<file path="src/rtl/count_scheduler_if.sv">
// count_scheduler_if: request/grant/count bundle between requesters and the
// shared count scheduler. The master side drives requests, the slave side
// (the scheduler) drives ownership, completion and count status.
interface count_scheduler_if #(
  parameter int NREQ = 4,
  parameter int CW   = 4
);
  logic [NREQ-1:0] req;        // level request per requester
  logic [NREQ-1:0] dir;        // 1 = count up, 0 = count down
  logic            hold;       // pauses counting while high
  logic [NREQ-1:0] grant;      // one-hot current owner
  logic [NREQ-1:0] ack;        // one-cycle completion pulse to owner
  logic            busy;       // counter owned (LOAD, RUN, DONE)
  logic [CW-1:0]   count;      // shared count value
  logic            tc;         // terminal count reached in RUN
  logic [7:0]      runs_done;  // completed-run statistic

  modport master (
    output req, dir, hold,
    input  grant, ack, busy, count, tc, runs_done
  );

  modport slave (
    input  req, dir, hold,
    output grant, ack, busy, count, tc, runs_done
  );
endinterface

</file>
<file path="src/rtl/count_scheduler.sv">
// count_scheduler: round-robin arbiter handing one shared up/down counter to
// NREQ requesters. A winner gets one LOAD cycle, a RUN phase that steps the
// count to its terminal value (pausable by hold), and a one-cycle DONE with
// ack. Dropping req before ack aborts the run without ack.
// Optional feature: define COUNT_SCHED_STATS_EN to enable the saturating
// runs_done counter; otherwise runs_done is tied to zero.
module count_scheduler #(
  parameter int NREQ      = 4,
  parameter int END_COUNT = 16,
  parameter int CW        = 4
) (
  input  logic             clk,
  input  logic             reset,   // synchronous, active-low
  count_scheduler_if.slave bus
);

  localparam int            IW  = (NREQ > 1) ? $clog2(NREQ) : 1;
  localparam logic [CW-1:0] TOP = CW'(END_COUNT - 1);

  typedef enum logic [1:0] {S_IDLE, S_LOAD, S_RUN, S_DONE} state_e;

  state_e          state_q;
  logic [NREQ-1:0] grant_q;
  logic [NREQ-1:0] ack_q;
  logic            busy_q;
  logic [CW-1:0]   count_q;
  logic            dir_q;
  logic [IW-1:0]   owner_q;
  logic [IW-1:0]   last_q;

  logic            win_found;
  logic [IW-1:0]   win_idx;
  logic [IW-1:0]   cand;
  logic            at_term;
  logic            owner_req;

  // Terminal value depends on the direction latched at grant.
  assign at_term   = dir_q ? (count_q == TOP) : (count_q == '0);
  assign owner_req = bus.req[owner_q];

  // Round-robin search: first requester after last_q, wrapping modulo NREQ.
  always_comb begin
    // NOTE: every variable gets a default before any conditional update so
    // no path leaves it unassigned, which would infer a latch.
    win_found = 1'b0;
    win_idx   = '0;
    cand      = '0;
    for (int k = 1; k <= NREQ; k++) begin
      cand = IW'((int'(last_q) + k) % NREQ);
      if (!win_found && bus.req[cand]) begin
        win_found = 1'b1;
        win_idx   = cand;
      end
    end
  end

  // Scheduler FSM with registered grant/ack/busy and the shared count.
  always_ff @(posedge clk) begin
    // NOTE: sequential state uses non-blocking assignments so every register
    // samples pre-edge values, independent of statement order.
    if (!reset) begin
      state_q <= S_IDLE;
      grant_q <= '0;
      ack_q   <= '0;
      busy_q  <= 1'b0;
      count_q <= '0;
      dir_q   <= 1'b0;
      owner_q <= '0;
      last_q  <= IW'(NREQ - 1);
    end else begin
      ack_q <= '0;
      unique case (state_q)
        S_IDLE: begin
          if (win_found) begin
            state_q <= S_LOAD;
            owner_q <= win_idx;
            grant_q <= NREQ'(1) << win_idx;
            dir_q   <= bus.dir[win_idx];
            busy_q  <= 1'b1;
          end
        end
        S_LOAD: begin
          if (!owner_req) begin
            // Abort: release without ack, count keeps its old value.
            state_q <= S_IDLE;
            grant_q <= '0;
            busy_q  <= 1'b0;
            last_q  <= owner_q;
          end else begin
            count_q <= dir_q ? '0 : TOP;
            state_q <= S_RUN;
          end
        end
        S_RUN: begin
          if (!owner_req) begin
            state_q <= S_IDLE;
            grant_q <= '0;
            busy_q  <= 1'b0;
            last_q  <= owner_q;
          end else if (!bus.hold) begin
            if (at_term) begin
              state_q <= S_DONE;
              ack_q   <= grant_q;
            end else begin
              count_q <= dir_q ? count_q + CW'(1) : count_q - CW'(1);
            end
          end
        end
        S_DONE: begin
          // No arbitration here: the next grant is decided in IDLE.
          state_q <= S_IDLE;
          grant_q <= '0;
          busy_q  <= 1'b0;
          last_q  <= owner_q;
        end
        default: state_q <= S_IDLE;
      endcase
    end
  end

  assign bus.grant = grant_q;
  assign bus.ack   = ack_q;
  assign bus.busy  = busy_q;
  assign bus.count = count_q;
  assign bus.tc    = (state_q == S_RUN) && at_term;

`ifdef COUNT_SCHED_STATS_EN
  logic [7:0] runs_done_q;

  // Count completed runs (DONE cycles only), saturating at 255.
  always_ff @(posedge clk) begin
    if (!reset) begin
      runs_done_q <= '0;
    end else if (state_q == S_DONE && runs_done_q != 8'hFF) begin
      runs_done_q <= runs_done_q + 8'd1;
    end
  end

  assign bus.runs_done = runs_done_q;
`else
  assign bus.runs_done = 8'h00;
`endif

endmodule

</file>
<file path="src/flat_wrapper.sv">
// flat-port wrapper written by rule: the top's interface ports become plain ports
module count_scheduler_flat 
#(
  parameter int NREQ      = 4,
  parameter int END_COUNT = 16,
  parameter int CW        = 4
)
  (clk, reset, bus_req, bus_dir, bus_hold, bus_grant, bus_ack, bus_busy, bus_count, bus_tc, bus_runs_done);
  count_scheduler_if #(.NREQ(NREQ), .CW(CW)) bus_i ();
  input  logic clk;
  input  logic reset;
  input wire logic [$bits(bus_i.req)-1:0] bus_req;
  input wire logic [$bits(bus_i.dir)-1:0] bus_dir;
  input wire logic [$bits(bus_i.hold)-1:0] bus_hold;
  output wire logic [$bits(bus_i.grant)-1:0] bus_grant;
  output wire logic [$bits(bus_i.ack)-1:0] bus_ack;
  output wire logic [$bits(bus_i.busy)-1:0] bus_busy;
  output wire logic [$bits(bus_i.count)-1:0] bus_count;
  output wire logic [$bits(bus_i.tc)-1:0] bus_tc;
  output wire logic [$bits(bus_i.runs_done)-1:0] bus_runs_done;
  assign bus_i.req = bus_req;
  assign bus_i.dir = bus_dir;
  assign bus_i.hold = bus_hold;
  assign bus_grant = bus_i.grant;
  assign bus_ack = bus_i.ack;
  assign bus_busy = bus_i.busy;
  assign bus_count = bus_i.count;
  assign bus_tc = bus_i.tc;
  assign bus_runs_done = bus_i.runs_done;
  count_scheduler #(.NREQ(NREQ), .END_COUNT(END_COUNT), .CW(CW)) u_core (.clk(clk), .reset(reset), .bus(bus_i));
endmodule
</file>
<file path="config.mk">
export PLATFORM = asap7
export DESIGN_NAME = count_scheduler_flat
export DESIGN_NICKNAME = d
export VERILOG_FILES = /design/src/rtl/count_scheduler_if.sv /design/src/rtl/count_scheduler.sv /design/src/flat_wrapper.sv
export SDC_FILE = /design/constraint.sdc
export NUM_CORES = 1
export LEC_CHECK = 0
export BUFFER_PORTS_ARGS = -buffer_cell BUFx2_ASAP7_75t_R
export CAP_MARGIN = 0
export CELL_PAD_IN_SITES_DETAIL_PLACEMENT = 2
export CELL_PAD_IN_SITES_GLOBAL_PLACEMENT = 2
export CORE_MARGIN = 0.5
export CORE_UTILIZATION = 34
export CORNER = WC
export CTS_CLUSTER_DIAMETER = 25
export DETAILED_ROUTE_END_ITERATION = 12
export PLACE_DENSITY_LB_ADDON = 0.1
export SYNTH_ARGS = -nofsm -noshare
export SYNTH_HDL_FRONTEND = slang
export SYNTH_SLANG_ARGS = --single-unit
</file>
<file path="constraint.sdc">
# times in ps, capacitances in fF
create_clock -name clk -period 520 [get_ports clk]
set_input_delay 0 -clock clk [delete_from_list [all_inputs] [get_ports clk]]
set_output_delay 0 -clock clk [all_outputs]
set_load 0.5 [all_outputs]
</file>
* Yosys cells after proc, flatten, opt, wreduce, memory -nomap -nowiden *
Index checks and enable logic that the tools add are counted.

storage, ports and cells
  register bits after elaboration = 20
  input port bits = 11
  output and inout port bits = 22
  logic and storage cells = 97

cells by class
  add/sub/neg operators = 6
  order comparisons = 6
  eq/ne operators = 12
  shifts and indexed selects = 1
  muxes and demuxes = 42
  bitwise operators = 4
  reductions and logical operators = 18

operators by type and width
  cell                                                        number
  2-to-1 mux 4 bit                                            8
  2-to-1 mux 2 bit                                            10
  less-than comparator 2 x 3 -> 1 bit, second input constant  6
  2-to-1 mux 1 bit                                            13
  binary-select mux 1 bit (select 2 bit)                      6
  one-hot mux 4 bit (3 select lines)                          1
  one-hot mux 2 bit (4 select lines)                          1
  one-hot mux 4 bit (2 select lines)                          1
  inequality test 2 x 1 -> 1 bit, second input constant       3
  inequality test 2 bit, second input constant                3
  AND reduction 2 bit                                         3
  AND reduction 5 bit                                         1
  OR reduction 5 bit                                          1
  adder 2 x 1 -> 2 bit, second input constant                 2
  adder 2 bit, second input constant                          2
  adder 4 x 1 -> 4 bit, second input constant                 1
  == test 2 bit, second input constant                        2
  == test 4 bit, second input constant                        1
  logical AND 1 bit                                           4
  logical NOT 4 bit                                           1
  NOT 1 bit                                                   4
  one-hot mux 2 bit (2 select lines)                          1
  nonzero test 2 bit                                          2
  left shift 1 x 2 -> 4 bit, first input constant             1
  9 further kinds                                             11

* Longest topological paths before layout *
Gate-level depths: netlist of the first run.

  word-level depth = 16
  gate-level depth with buffers = 8
  depth with buffers taken out = 6

* Worst setup path after synthesis of the first run *
Ideal clock, no wire load.

  path type = reg-to-reg
  start point = register u_core.state_q[0]
  end point = register u_core.count_q[0], in the netlist u_core.bus.count[0]
  setup time = 28.8 ps
  data arrival time = 383.0 ps
  data required time = 491.2 ps
  path slack = 108.2 ps
  cell stages (with the launch flop) = 6
  path buffers = 0
  period minus slack after synthesis = 411.8 ps
  cell sequence = DFFHQNx1 > INVx1 > OR3x1 > OAI21x1 > AND4x1 > OA31x2

between the ends
  longest elaborated chain between the ends = 3
  elaborated cells on any way between the ends = 9
  those cells by class = eq/ne: 6; mux: 1; reduce/logical: 2

ends and longest elaborated chain
  item                                                                  line                    source
  start, declared                                                       count_scheduler.sv:22   state_e state_q;
  start signal, assigned                                                count_scheduler.sv:62   state_q <= S_IDLE;
  start signal, assigned                                                count_scheduler.sv:75   state_q <= S_LOAD;
  start signal, assigned                                                count_scheduler.sv:85   state_q <= S_IDLE;
  == test 2 bit / == test 2 x 1 -> 1 bit (equally long branches)        count_scheduler.sv:72   unique case (state_q)
  inequality test 2 bit (no source line), or another cell as far along  -
  AND reduction 5 bit (no source line)                                  -
  end signal, assigned                                                  count_scheduler.sv:90   count_q <= dir_q ? '0 : TOP;
  end signal, assigned                                                  count_scheduler.sv:105  count_q <= dir_q ? count_q + CW'(1) : count_q - CW'(1);
  end, declared                                                         count_scheduler.sv:26   logic [CW-1:0] count_q;

Parallel ways exist; a longest one is shown, timed or not.
A chain may end at the register's enable or synchronous reset.

* Worst setup path in the final report of the first run *
  start point = register u_core.count_q[3], in the netlist u_core.bus.count[3]
  end point = register u_core.count_q[0], in the netlist u_core.bus.count[0]

between the ends
  longest elaborated chain between the ends = 4
  elaborated cells on any way between the ends = 5
  those cells by class = eq/ne: 2; mux: 1; reduce/logical: 2

ends and longest elaborated chain
  item                                                       line                   source
  == test 4 bit / logical NOT 4 bit (equally long branches)  count_scheduler.sv:38  assign at_term = dir_q ? (count_q == TOP) : (count_q == '0);
  2-to-1 mux 1 bit (*)                                       count_scheduler.sv:38
  inequality test 2 bit (no source line) (*)                 -
  AND reduction 5 bit (no source line) (*)                   -

Mark *: on every way between the ends. The rest lies on a longest branch, timed or not.

==> run summary, run 1 <==
The tool flagged a number of max-cap violations equal to 0. Measured on the finished design, the core utilization comes to 39.7%. The number of gates resized after CTS was 0. The count of synthesis-stage warnings from yosys is 1, and the total CTS buffers is 3. Counting every instance in the synthesized netlist gives 170.

Clock tree synthesis found a total of 20 sinks. The sum of net half-perimeters after detailed placement is 340 um, and the mean post-synth cell area is 0.121 sq um. For this block, wires on M2 add up to 190 um. The run gives 35.2% as the initial core utilization. Once layout is complete, the cells apart from fillers number 246. The netlist area before placement was 20.5 sq um. The final count of hold timing violations came out at 0. Timing would allow up to 2280 MHz. Data on the critical path arrives at its endpoint at 489 ps. Hold repair after CTS inserted 5 buffers. Clock network latency to the later pin of the worst-skew pair: 71 ps. TritonCTS built the clock tree.

The run gives 714 um as the first-pass GRT wire length. The final critical path takes up 84.3% of the cycle. The tools report the routability congestion estimate from global placement as 0.517. For the overall die area, the log shows 77.0 sq um.

33 I/O pins were placed. The growth of design area from synthesis to finish works out to 12.8%. The worst path in the final design needs a cycle of 438 ps, including I/O delays and setup.

Count of antenna diodes in the layout: 0. Input and output buffers added on the ports amount to 24. For the via count of the first global-routing pass, the log shows 1516.

The clock-pin transition on the worst setup and hold timing paths was 60 ps. The floorplan step set the die width to 8.77 um. The remaining design rule violation count was 0. Setup repair after global routing left no endpoint under its margin. The run gives 433 um as the aggregate routed wire length. The uppermost signal routing layer after detailed routing was M5.

The top cell types in the final layout, fill and taps aside, are BUFx2_ASAP7_75t_R, INVx1_ASAP7_75t_R, DFFHQNx1_ASAP7_75t_R. The H-tree level count was 1; the buffer count from post-CTS setup fixing was 0. Slew at the pin closest to its max-slew limit: 138 ps. The most frequent standard cell in the layout excluding fill and tap cells is BUFx2_ASAP7_75t_R. The total power density per cell area is 4580 mW/mm^2. Kind of end point of the critical path: a flip-flop. The synthesized netlist contains 33 unique library cells.

The flow ran to the end, and the final reports show no timing, DRC or antenna violations. Entering global routing, the biggest net connects 15 pins. Setup violations remaining at the end of the flow were counted as 0. The synthesized design contains 20 register bits. The tools report the remaining global-route overflow as 0. The tools report the M4 layer wire length in the routed design as 24 um. The first-iteration detailed-routing DRC count is 18, and the total negative setup slack is 0 ps. The kind of launch point of the worst setup path is a flip-flop. The average detailed-routed wire length per instance is 1.76 um.

For the count of vias placed by the detailed router, the log shows 1492. The peak supply drop is 0.000871 V. The worst hold path belongs to the class input pin to flip-flop. Across every metal layer, demand over resource in global routing totals 7.19%. The root buffer cell is BUFx2_ASAP7_75t_R. The headroom to the max-slew limit is 57.0%.

The logs give 0 for the count of final max-slew check failures and 0 for the number of nets with antenna violations after detailed routing. Of all nets on the critical path, the largest fanout is 9. The number of buffers on the longest clock path was 2; the post-route worst hold slack was 6.01 ps. The worst clock skew was 7.24 ps; the detailed-route vias per instance was 6.07. Data on the critical path is required at its endpoint by 570 ps.

Total number of nets in the final design: 203. Wire segments on M3 add up to 209 um in the final route. In the final layout, the share of cells above drive strength 1 is 36.3%. The category of the critical setup timing path was flip-flop to flip-flop. The logs give 28 for the number of rows in the core area and 58.4 sq um for the placeable core region. The number of placed instances with taps included was 237.

The tools report the number of detailed-route iterations in the first pass as 4. The analysis attributes to cell leakage a power of 252 nW. The share of the Yosys chip area taken by registers is 28.4%. The vertical extent of the die came out at 8.77 um.
==> final timing paths <==
kind	startpoint	end	slack, ps	cells after the start
max	u_core.bus.count[3]	u_core.bus.count[0]	82	5
min	reset	u_core.owner_q[1]	6	3
max reg2reg	u_core.bus.count[3]	u_core.bus.count[0]	82	5
min reg2reg	u_core.bus.grant[2]	u_core.bus.ack[2]	79	1
==> routing by layer <==
layer | track usage, % | vias to the layer above
M3 | 14.4 | 61
M1 | - | 603
M2 | 16.7 | 815
M5 | 1.57 | 0
M4 | 2.04 | 13
M7 | 0 | -
M6 | 0 | 0
==> cell type report <==
class                   count  area (sq um)
fillers                   388          35.2
multi-input cells          98          11.5
flip-flops and latches     20          5.83
repair buffers             32          2.33
well taps                  56          1.63
inverters                  28          1.22
tie cells                   8         0.350
clock buffers               3         0.219
clock inverters             1        0.0729
==> cell families after synthesis <==
logic type,synth area share (%)
buffers and inverters,15.3
AO/OA/AOI/OAI,31.5
AND/OR/NAND/NOR,23.6
flip-flops,28.4
adder cells (fa/ha/maj),0.994
other,0.213
==> stage by stage <==
stage          setup WS [ps]  area, sq um  power [mW]
5_1_grt                 70.9         23.2       0.111
2_1_floorplan            108         20.8      0.0856
3_5_place_dp            97.4         22.5      0.0897
4_1_cts                 82.7         23.2       0.107
3_3_place_gp             110         22.5      0.0891
6_report                81.7         23.2       0.106
==> synth_stat cells, drive strengths merged <==
master  instances  share of area [%]
AO21            8                3.4
INV            28                6.0
OR5             1               0.57
OR4             3                1.6
FA              1               0.99
OA21            3                1.5
DFFHQN         20                 28
OR3             5                2.1
AND4            3                1.5
OA31            6                6.4
AO211           2                2.3
AO32            7                4.0
AOI221          1               0.99
OA211           9                5.1
AND5            2                1.1
AO22            1               0.64
NOR2           10                4.8
NAND2          10                4.3
AOI21           5                2.8
NOR3            1               0.78
AND3            3                1.3
AOI211          1               0.85
OAI21           5                2.8
TIELO           1               0.21
OR2             2                1.1
NAND3           1                1.4
AO221           1               0.71
AND2            7                3.0
BUF            23                9.4
==> worst max-delay path: stages (launching register included) <==
cell	delay, ps
DFFHQNx1_ASAP7_75t_R	121
AND5x1_ASAP7_75t_R	58
AO21x1_ASAP7_75t_R	46
OAI21x1_ASAP7_75t_R	68
AND4x1_ASAP7_75t_R	73
OA31x2_ASAP7_75t_R	50
==> power by group <==
| part | leakage [nW] | total (mW) | switching, mW | internal (mW) |
|---|---|---|---|---|
| logic | 193 | 0.0422 | 0.0226 | 0.0195 |
| registers | 54.7 | 0.0467 | 0.00491 | 0.0418 |
| clock network | 3.89 | 0.0173 | 0.0119 | 0.00535 |
==> flip-flops by register name, summed over array words and instances, names as in the netlist <==
signal,flops
u_core.state_q,2
u_core.bus.ack,4
u_core.last_q,2
u_core.bus.count,4
u_core.bus.busy,1
u_core.dir_q,1
u_core.bus.grant,4
u_core.owner_q,2
No activity file was read; power rests on OpenSTA's default activity.
==> inputs of run 2 (changes only) <==
Clock period 520 ps to 450 ps, I/O delays scaled along.
==> run summary, run 2 (synthesis gave the netlist of run 1 again) <==
Count of final max-slew check failures: 0 (unchanged). The critical path's slowest cell is DFFHQNx1_ASAP7_75t_R (unchanged). The detailed-routing wirelength on M2 was 180 um (was 190 um); the placeable core region was 58.4 sq um (unchanged).

The clock sink count was 20 (unchanged). The growth of design area from synthesis to finish came out at 13.2% (was 12.8%). The slew at the pin closest to its max-slew limit came out at 117 ps (was 138 ps).

The class of the tightest hold or removal check was input pin to flip-flop (unchanged). Remaining global-route overflow: 0 (unchanged). The count of vias placed by the detailed router came out at 1515 (was 1492). The M4 layer wire length in the routed design is 29 um (was 24 um). The number of detailed-route iterations in the first pass was 3 (was 4); the sum of net half-perimeters after detailed placement was 347 um (was 340 um). The root buffer cell is BUFx2_ASAP7_75t_R (unchanged).

The clock network latency to the later pin of the worst-skew pair was 71 ps (about the same). The final count of hold timing violations was 0 (unchanged); the fraction of final layout cells with drive strength greater than 1 was 36.6% (was 36.3%). The total power density per cell area is 5270 mW/mm^2 (was 4580 mW/mm^2), and the peak supply drop is 0.00100 V (was 0.000871 V). For the leakage power, the log shows 253 nW (was 252 nW).

The run gives 31.0 ps (was 97.4 ps) as the setup slack at placement. The final setup violation count was 0 (unchanged). The critical path arrival was 482 ps (was 489 ps); the overall die area was 77.0 sq um (unchanged). The share of the clock period used by the worst path after layout came out at 94.4% (was 84.3%). Setup repair after global routing left no endpoint under its margin.

The time the final worst path needs with I/O delays and setup is 425 ps (was 438 ps), and the routability congestion estimate from global placement is 0.516 (was 0.517). For the number of primary I/O pins, the log shows 33 (unchanged). The count of antenna diodes in the layout is 0 (unchanged), and the post-route worst hold slack is 6.93 ps (was 6.01 ps).

The aggregate routed wire length was 423 um (was 433 um). Number of rows in the core area: 28 (unchanged). The detailed-route vias per instance works out to 6.13 (was 6.07).

Ordered cell list for the critical path: AND5x1 -> AO21x1 -> OAI21x1 -> AND4x1 -> OA31x2 (unchanged). The post-layout total power came out at 0.123 mW (was 0.106 mW). Final core utilization: 39.8% (was 39.7%). The run gives 0 (unchanged) as the buffer count from post-CTS setup fixing. Most frequent standard cell in the layout excluding fill and tap cells: BUFx2_ASAP7_75t_R (unchanged). Initial core utilization: 35.2% (unchanged). The via count of the first global-routing pass is 1535 (was 1516). The worst clock skew is 7.48 ps (was 7.24 ps), and the horizontal die dimension is 8.77 um (unchanged). The first-pass GRT wire length was 709 um (was 714 um).

The average detailed-routed wire length per instance was 1.71 um (was 1.76 um); the required time of the worst setup path was 508 ps (was 570 ps). The tools report the number of nets with antenna violations after detailed routing as 0 (unchanged). Number of buffers on the longest clock path: 2 (unchanged). Top library cells by usage in the layout, fill and taps aside: BUFx2_ASAP7_75t_R, INVx1_ASAP7_75t_R, DFFHQNx1_ASAP7_75t_R (unchanged). The run gives 0 (unchanged) as the post-cts gate resize count.

The largest driver fanout on the critical path came out at 9 (unchanged). Kind of end point of the critical path: a flip-flop (unchanged). The category of the critical setup timing path was flip-flop to flip-flop (unchanged).

The number of input and output port buffers inserted is 24 (unchanged), and the clock-pin transition on the worst setup and hold timing paths is 60 ps (about the same). The total negative setup slack came out at 0 ps (unchanged). The aggregate global-route resource usage is 7.12% (was 7.19%). The first-iteration detailed-routing DRC count was 24 (was 18); the pin count of the biggest net entering global routing was 15 (unchanged).

The tools report the H-tree level count as 1 (unchanged). The combined buffer and inverter count along the critical path is 0 (unchanged), and the headroom to the max-slew limit is 63.4% (was 57.0%). The run gives 5 (unchanged) as the count of hold buffers inserted by post-cts repair.

The total number of nets in the final design was 204 (was 203). TritonCTS built the clock tree. The run gives 0 (unchanged) as the total of max-cap violations. The total M3 wirelength after detailed routing is 204 um (was 209 um), and the total CTS buffers is 3 (unchanged). Cell family contributing the most delay on the critical path: compound AO/OA/AOI/OAI gates (unchanged). Maximum clock rate: 2350 MHz (was 2280 MHz). Kind of launch point of the worst setup path: a flip-flop (unchanged).

The flow ran to the end, and the final reports show no timing, DRC or antenna violations. The setup slack of the critical path after layout is 25.3 ps (was 81.7 ps), and the largest stage delay on the critical path is 121 ps (about the same). The vertical extent of the die is 8.77 um (unchanged). The run gives 0 (unchanged) as the remaining design rule violation count.
-- run 2: worst register-to-register path, delay by kind of cell (launching register included) --
family             cells  stage delay (ps)
AOI/OAI and AO/OA      3              161
and+or+nand+nor        2              129
DFF                    1              121
-- run 2: routing by layer --
| metal | GRT usage [%] | share of wire [%] |
|---|---|---|
| M4 | 2.20 | 6.9 |
| M5 | 1.52 | 2.1 |
| M7 | 0 | 0 |
| M2 | 15.6 | 43 |
| M3 | 14.9 | 48 |
| M6 | 0 | 0 |
-- run 2: worst paths after layout --
check | start | to | slack (ps) | depth (start not counted)
min reg2reg | u_core.bus.grant[3] | u_core.bus.ack[3] | 80 | 1
min | reset | u_core.owner_q[1] | 7 | 3
max | u_core.bus.count[3] | u_core.bus.count[0] | 25 | 5
max reg2reg | u_core.bus.count[3] | u_core.bus.count[0] | 25 | 5
-- run 2: power breakdown --
part           leakage (nW)  total, mW  switching (mW)  internal [mW]
Clock                  3.89     0.0197          0.0135        0.00618
Combinational           195     0.0489          0.0261         0.0226
Sequential             54.7     0.0541         0.00573         0.0483
-- run 2: metrics by stage --
step / std cells / instance area, sq um
detailed placement: 238 / 22.6
floorplan: 177 / 20.8
global placement: 238 / 22.6
CTS: 247 / 23.3
global route: 247 / 23.3
finish: 247 / 23.3
-- run 2: layout make-up --
cell class | count | area, sq um
flip-flops and latches | 20 | 5.83
well taps | 56 | 1.63
inverters | 28 | 1.22
clock buffers | 3 | 0.219
tie cells | 8 | 0.350
clock inverters | 1 | 0.0729
multi-input cells | 98 | 11.5
fillers | 391 | 35.1
repair buffers | 33 | 2.41
==> inputs of run 3 (changes only) <==
Settings changed: ABC_AREA from default to 1.
==> run summary, run 3 <==
The run finished, with violations left. The aggregate routed wire length is 484 um (was 423 um), and the detailed-routing wirelength on M2 is 188 um (was 180 um). The tools report the remaining global-route overflow as 0 (unchanged). Final setup violation count: 5 (was 0). The average detailed-routed wire length per instance is 1.53 um (was 1.71 um), and the fraction of final layout cells with drive strength greater than 1 is 38.8% (was 36.6%). The clock sink count was 20 (unchanged). The fraction of synthesis flops using an asynchronous set or reset pin is 0% (unchanged), and the total M3 wirelength after detailed routing is 262 um (was 204 um).

For the total of max-cap violations, the log shows 0 (unchanged). The final count of hold timing violations was 0 (unchanged). The run gives 202 (was 170) as the number of instances in the synthesized netlist.

The vertical extent of the die is 9.04 um (was 8.77 um). The number of synthesized register bits came out at 20 (unchanged). The clock network latency to the later pin of the worst-skew pair was 70 ps (was 71 ps). Top cells by area, synth: DFFHQNx1_ASAP7_75t_R, OAI21x1_ASAP7_75t_R, NOR2x1_ASAP7_75t_R, INVx1_ASAP7_75t_R, NAND2x1_ASAP7_75t_R (was DFFHQNx1_ASAP7_75t_R, OA31x2_ASAP7_75t_R, INVx1_ASAP7_75t_R, OA211x2_ASAP7_75t_R, BUFx2_ASAP7_75t_R).

The number of input and output port buffers inserted works out to 24 (unchanged). For the number of detailed-route iterations in the first pass, the log shows 2 (was 3). Count of vias placed by the detailed router: 1685 (was 1515). The tools report the kind of end point of the critical path as a flip-flop (unchanged).

Most frequently used flop master after synthesis: DFFHQNx1_ASAP7_75t_R (unchanged). Initial core utilization: 35.2% (about the same). The checks that failed: setup timing. Category of the critical setup timing path: flip-flop to flip-flop (unchanged). The routability congestion estimate from global placement was 0.532 (was 0.516).

The portion of the post-synthesis area used by sequential elements was 26.5% (was 28.4%); the netlist area before placement was 22.0 sq um (was 20.5 sq um). For the number of buffers on the longest clock path, the log shows 2 (unchanged). The slew at the pin closest to its max-slew limit is 98.0 ps (was 117 ps), and the headroom to the max-slew limit is 69.4% (was 63.4%). The number of primary I/O pins came out at 33 (unchanged). The run gives 1 (unchanged) as the count of synthesis-stage warnings from yosys.

The critical path's slowest cell is DFFHQNx1_ASAP7_75t_R (unchanged). The horizontal die dimension came out at 9.04 um (was 8.77 um). Class of the tightest hold or removal check: input pin to flip-flop (unchanged). The time the final worst path needs with I/O delays and setup came out at 465 ps (was 425 ps). For the number of nets with antenna violations after detailed routing, the log shows 0 (unchanged).

The setup slack at placement was -12.3 ps (was 31.0 ps); the growth of design area from synthesis to finish was 27.0% (was 13.2%). Total number of nets in the final design: 271 (was 204). The number of library cell types mapped by synthesis is 23 (was 33).

The setup slack of the critical path after layout is -15.5 ps (was 25.3 ps), and the critical path arrival is 515 ps (was 482 ps). The M4 layer wire length in the routed design is 15 um (was 29 um). Leading cell types by count after synthesis: INVx1_ASAP7_75t_R, NOR2x1_ASAP7_75t_R, DFFHQNx1_ASAP7_75t_R (was INVx1_ASAP7_75t_R, DFFHQNx1_ASAP7_75t_R, BUFx2_ASAP7_75t_R). Combined buffer and inverter count along the critical path: 3 (was 0).

For the placeable core region, the log shows 62.6 sq um (was 58.4 sq um). Counting stages on the worst path, the most repeated cell is AOI21x1_ASAP7_75t_R. For the maximum clock rate, the log shows 2150 MHz (was 2350 MHz).

The tools report the root buffer cell as BUFx2_ASAP7_75t_R (unchanged). The most frequent standard cell in the layout excluding fill and tap cells is BUFx2_ASAP7_75t_R (unchanged). The clock-pin transition on the worst setup and hold timing paths was 55 ps (was 60 ps).

Total power density per cell area: 11800 mW/mm^2 (was 5270 mW/mm^2). Ordered cell list for the critical path: BUFx6f -> BUFx6f -> NAND2x2 -> INVx2 -> OAI21x1 -> NAND2x2 -> NOR2x2 -> NOR2x2 -> AOI21x1 -> AOI21x1 -> NAND2x1 -> NAND2x1 -> AOI21x1 (was AND5x1 -> AO21x1 -> OAI21x1 -> AND4x1 -> OA31x2). Uppermost signal routing layer after detailed routing: M5 (unchanged). The cell family contributing the most delay on the critical path was simple AND/OR/NAND/NOR gates (was compound AO/OA/AOI/OAI gates). The run gives 800 um (was 709 um) as the first-pass GRT wire length.

The run gives 12 (was 15) as the pin count of the biggest net entering global routing. The kind of launch point of the worst setup path is a flip-flop (unchanged). The aggregate global-route resource usage was 7.98% (was 7.12%). The run gives 5.58 ps (was 7.48 ps) as the worst clock skew. The tools report the leakage power as 333 nW (was 253 nW). The sum of net half-perimeters after detailed placement is 413 um (was 347 um). Setup repair after global routing could not meet its margin everywhere. For the total CTS buffers, the log shows 3 (unchanged). The share of the clock period used by the worst path after layout was 103% (was 94.4%); the peak supply drop was 0.00178 V (was 0.00100 V).

The H-tree level count was 1 (unchanged); the total negative setup slack was -52.5 ps (was 0 ps). Mean post-synth cell area: 0.109 sq um (was 0.121 sq um). Top library cells by usage in the layout, fill and taps aside: BUFx2_ASAP7_75t_R, INVx1_ASAP7_75t_R, NOR2x1_ASAP7_75t_R (was BUFx2_ASAP7_75t_R, INVx1_ASAP7_75t_R, DFFHQNx1_ASAP7_75t_R). The logs give 26.3 sq um (was 22.6 sq um) for the instance area at placement and 29 (was 28) for the number of rows in the core area. The largest driver fanout on the critical path was 5 (was 9).

The first-iteration detailed-routing DRC count is 27 (was 24), and the largest stage delay on the critical path is 99 ps (was 121 ps). The top cell type's share of synthesized area is 26.5% (was 28.4%). The most frequent cell after synthesis was INVx1_ASAP7_75t_R (unchanged). The logs give 1871 (was 1535) for the via count of the first global-routing pass and 0 (unchanged) for the remaining design rule violation count.

The detailed-route vias per instance is 5.33 (was 6.13). The required time of the worst setup path was 500 ps (was 508 ps). For the overall die area, the log shows 81.8 sq um (was 77.0 sq um). The cell taking the most area after synthesis is DFFHQNx1_ASAP7_75t_R (unchanged). For the count of antenna diodes in the layout, the log shows 0 (unchanged).

Number of inserted filler cells in the final layout: 467 (was 391). Final non-filler cell area: 27.9 sq um (was 23.3 sq um). The count of final max-slew check failures came out at 0 (unchanged). TritonCTS built the clock tree.

For the final core utilization, the log shows 44.6% (was 39.8%).
run 3: changes by cell type after synthesis, sizes merged, moves of 7 or more:
cell / delta
AO21: +7
BUF: -10
AO32: -7
OAI21: +11
INV: +16
OA211: -8
NOR2: +14
NAND2: +9
run 3: worst register-to-register path, delay by kind of cell (launching register included):
| kind | cells | stage delay (ps) |
|---|---|---|
| AO/OA/AOI/OAI | 4 | 122 |
| buffers and inverters | 3 | 84 |
| flip-flops | 1 | 99 |
| AND/OR/NAND/NOR | 6 | 141 |
run 3: metal layers:
layer,GRT usage (%),vias to the layer above
M4,1.67,23
M6,0,0
M7,0,-
M3,18.8,40
M5,2.18,0
M2,15.4,902
M1,-,720
run 3: per-stage QoR:
step | hold WS (ps) | std cells | total power [mW]
after floorplan | 29.5 | 209 | 0.251
after global placement | 58.5 | 300 | 0.291
after detailed placement | 60.0 | 300 | 0.296
after CTS | 1.99 | 315 | 0.331
after global routing | 3.22 | 316 | 0.346
final | 3.85 | 316 | 0.329
run 3: what timing repair did:
item | CTS | global route
cloned | 1 | 0
pin swaps | 12 | 4
setup endpoints to repair | 5 | 7
setup buffers | 3 | 2
endpoints found under the hold margin | 10 | 0
gates resized for setup | 11 | 1
hold buffers | 7 | 0
run 3: report_power, final:
part,switching [mW],internal [mW]
clock,0.0130,0.00852
sequential,0.00957,0.0658
combinational,0.126,0.106
run 3: worst paths after layout:
kind	from	endpoint	slack [ps]	cells after the start
setup reg to reg	u_core.last_q[0]	u_core.dir_q	-15	13
setup / recovery	u_core.last_q[0]	u_core.dir_q	-15	13
hold reg to reg	u_core.bus.grant[2]	u_core.bus.ack[2]	78	1
hold / removal	bus_dir[2]	u_core.dir_q	4	6
run 3: cell families (layout without fill, tap and decap cells):
logic type,count (synthesis),in the layout,share of synthesized area (%)
AOI/OAI and AO/OA,54,54,26.8
xor gates and xnor gates,3,3,2.19
adders and majority gates,1,1,0.928
buffers and inverters,57,106,14.5
DFF,20,20,26.5
other,1,8,0.199
and+or+nand+nor,66,66,28.8
run 3: cell type report:
| type | count | area, sq um | area share, % |
|---|---|---|---|
| repair buffers | 58 | 4.65 | 16.6 |
| tie cells | 8 | 0.350 | 1.25 |
| well taps | 58 | 1.69 | 6.05 |
| flip-flops and latches | 20 | 5.83 | 20.9 |
| multi-input cells | 124 | 13.0 | 46.7 |
| inverters | 44 | 2.03 | 7.25 |
| clock buffers | 4 | 0.335 | 1.20 |
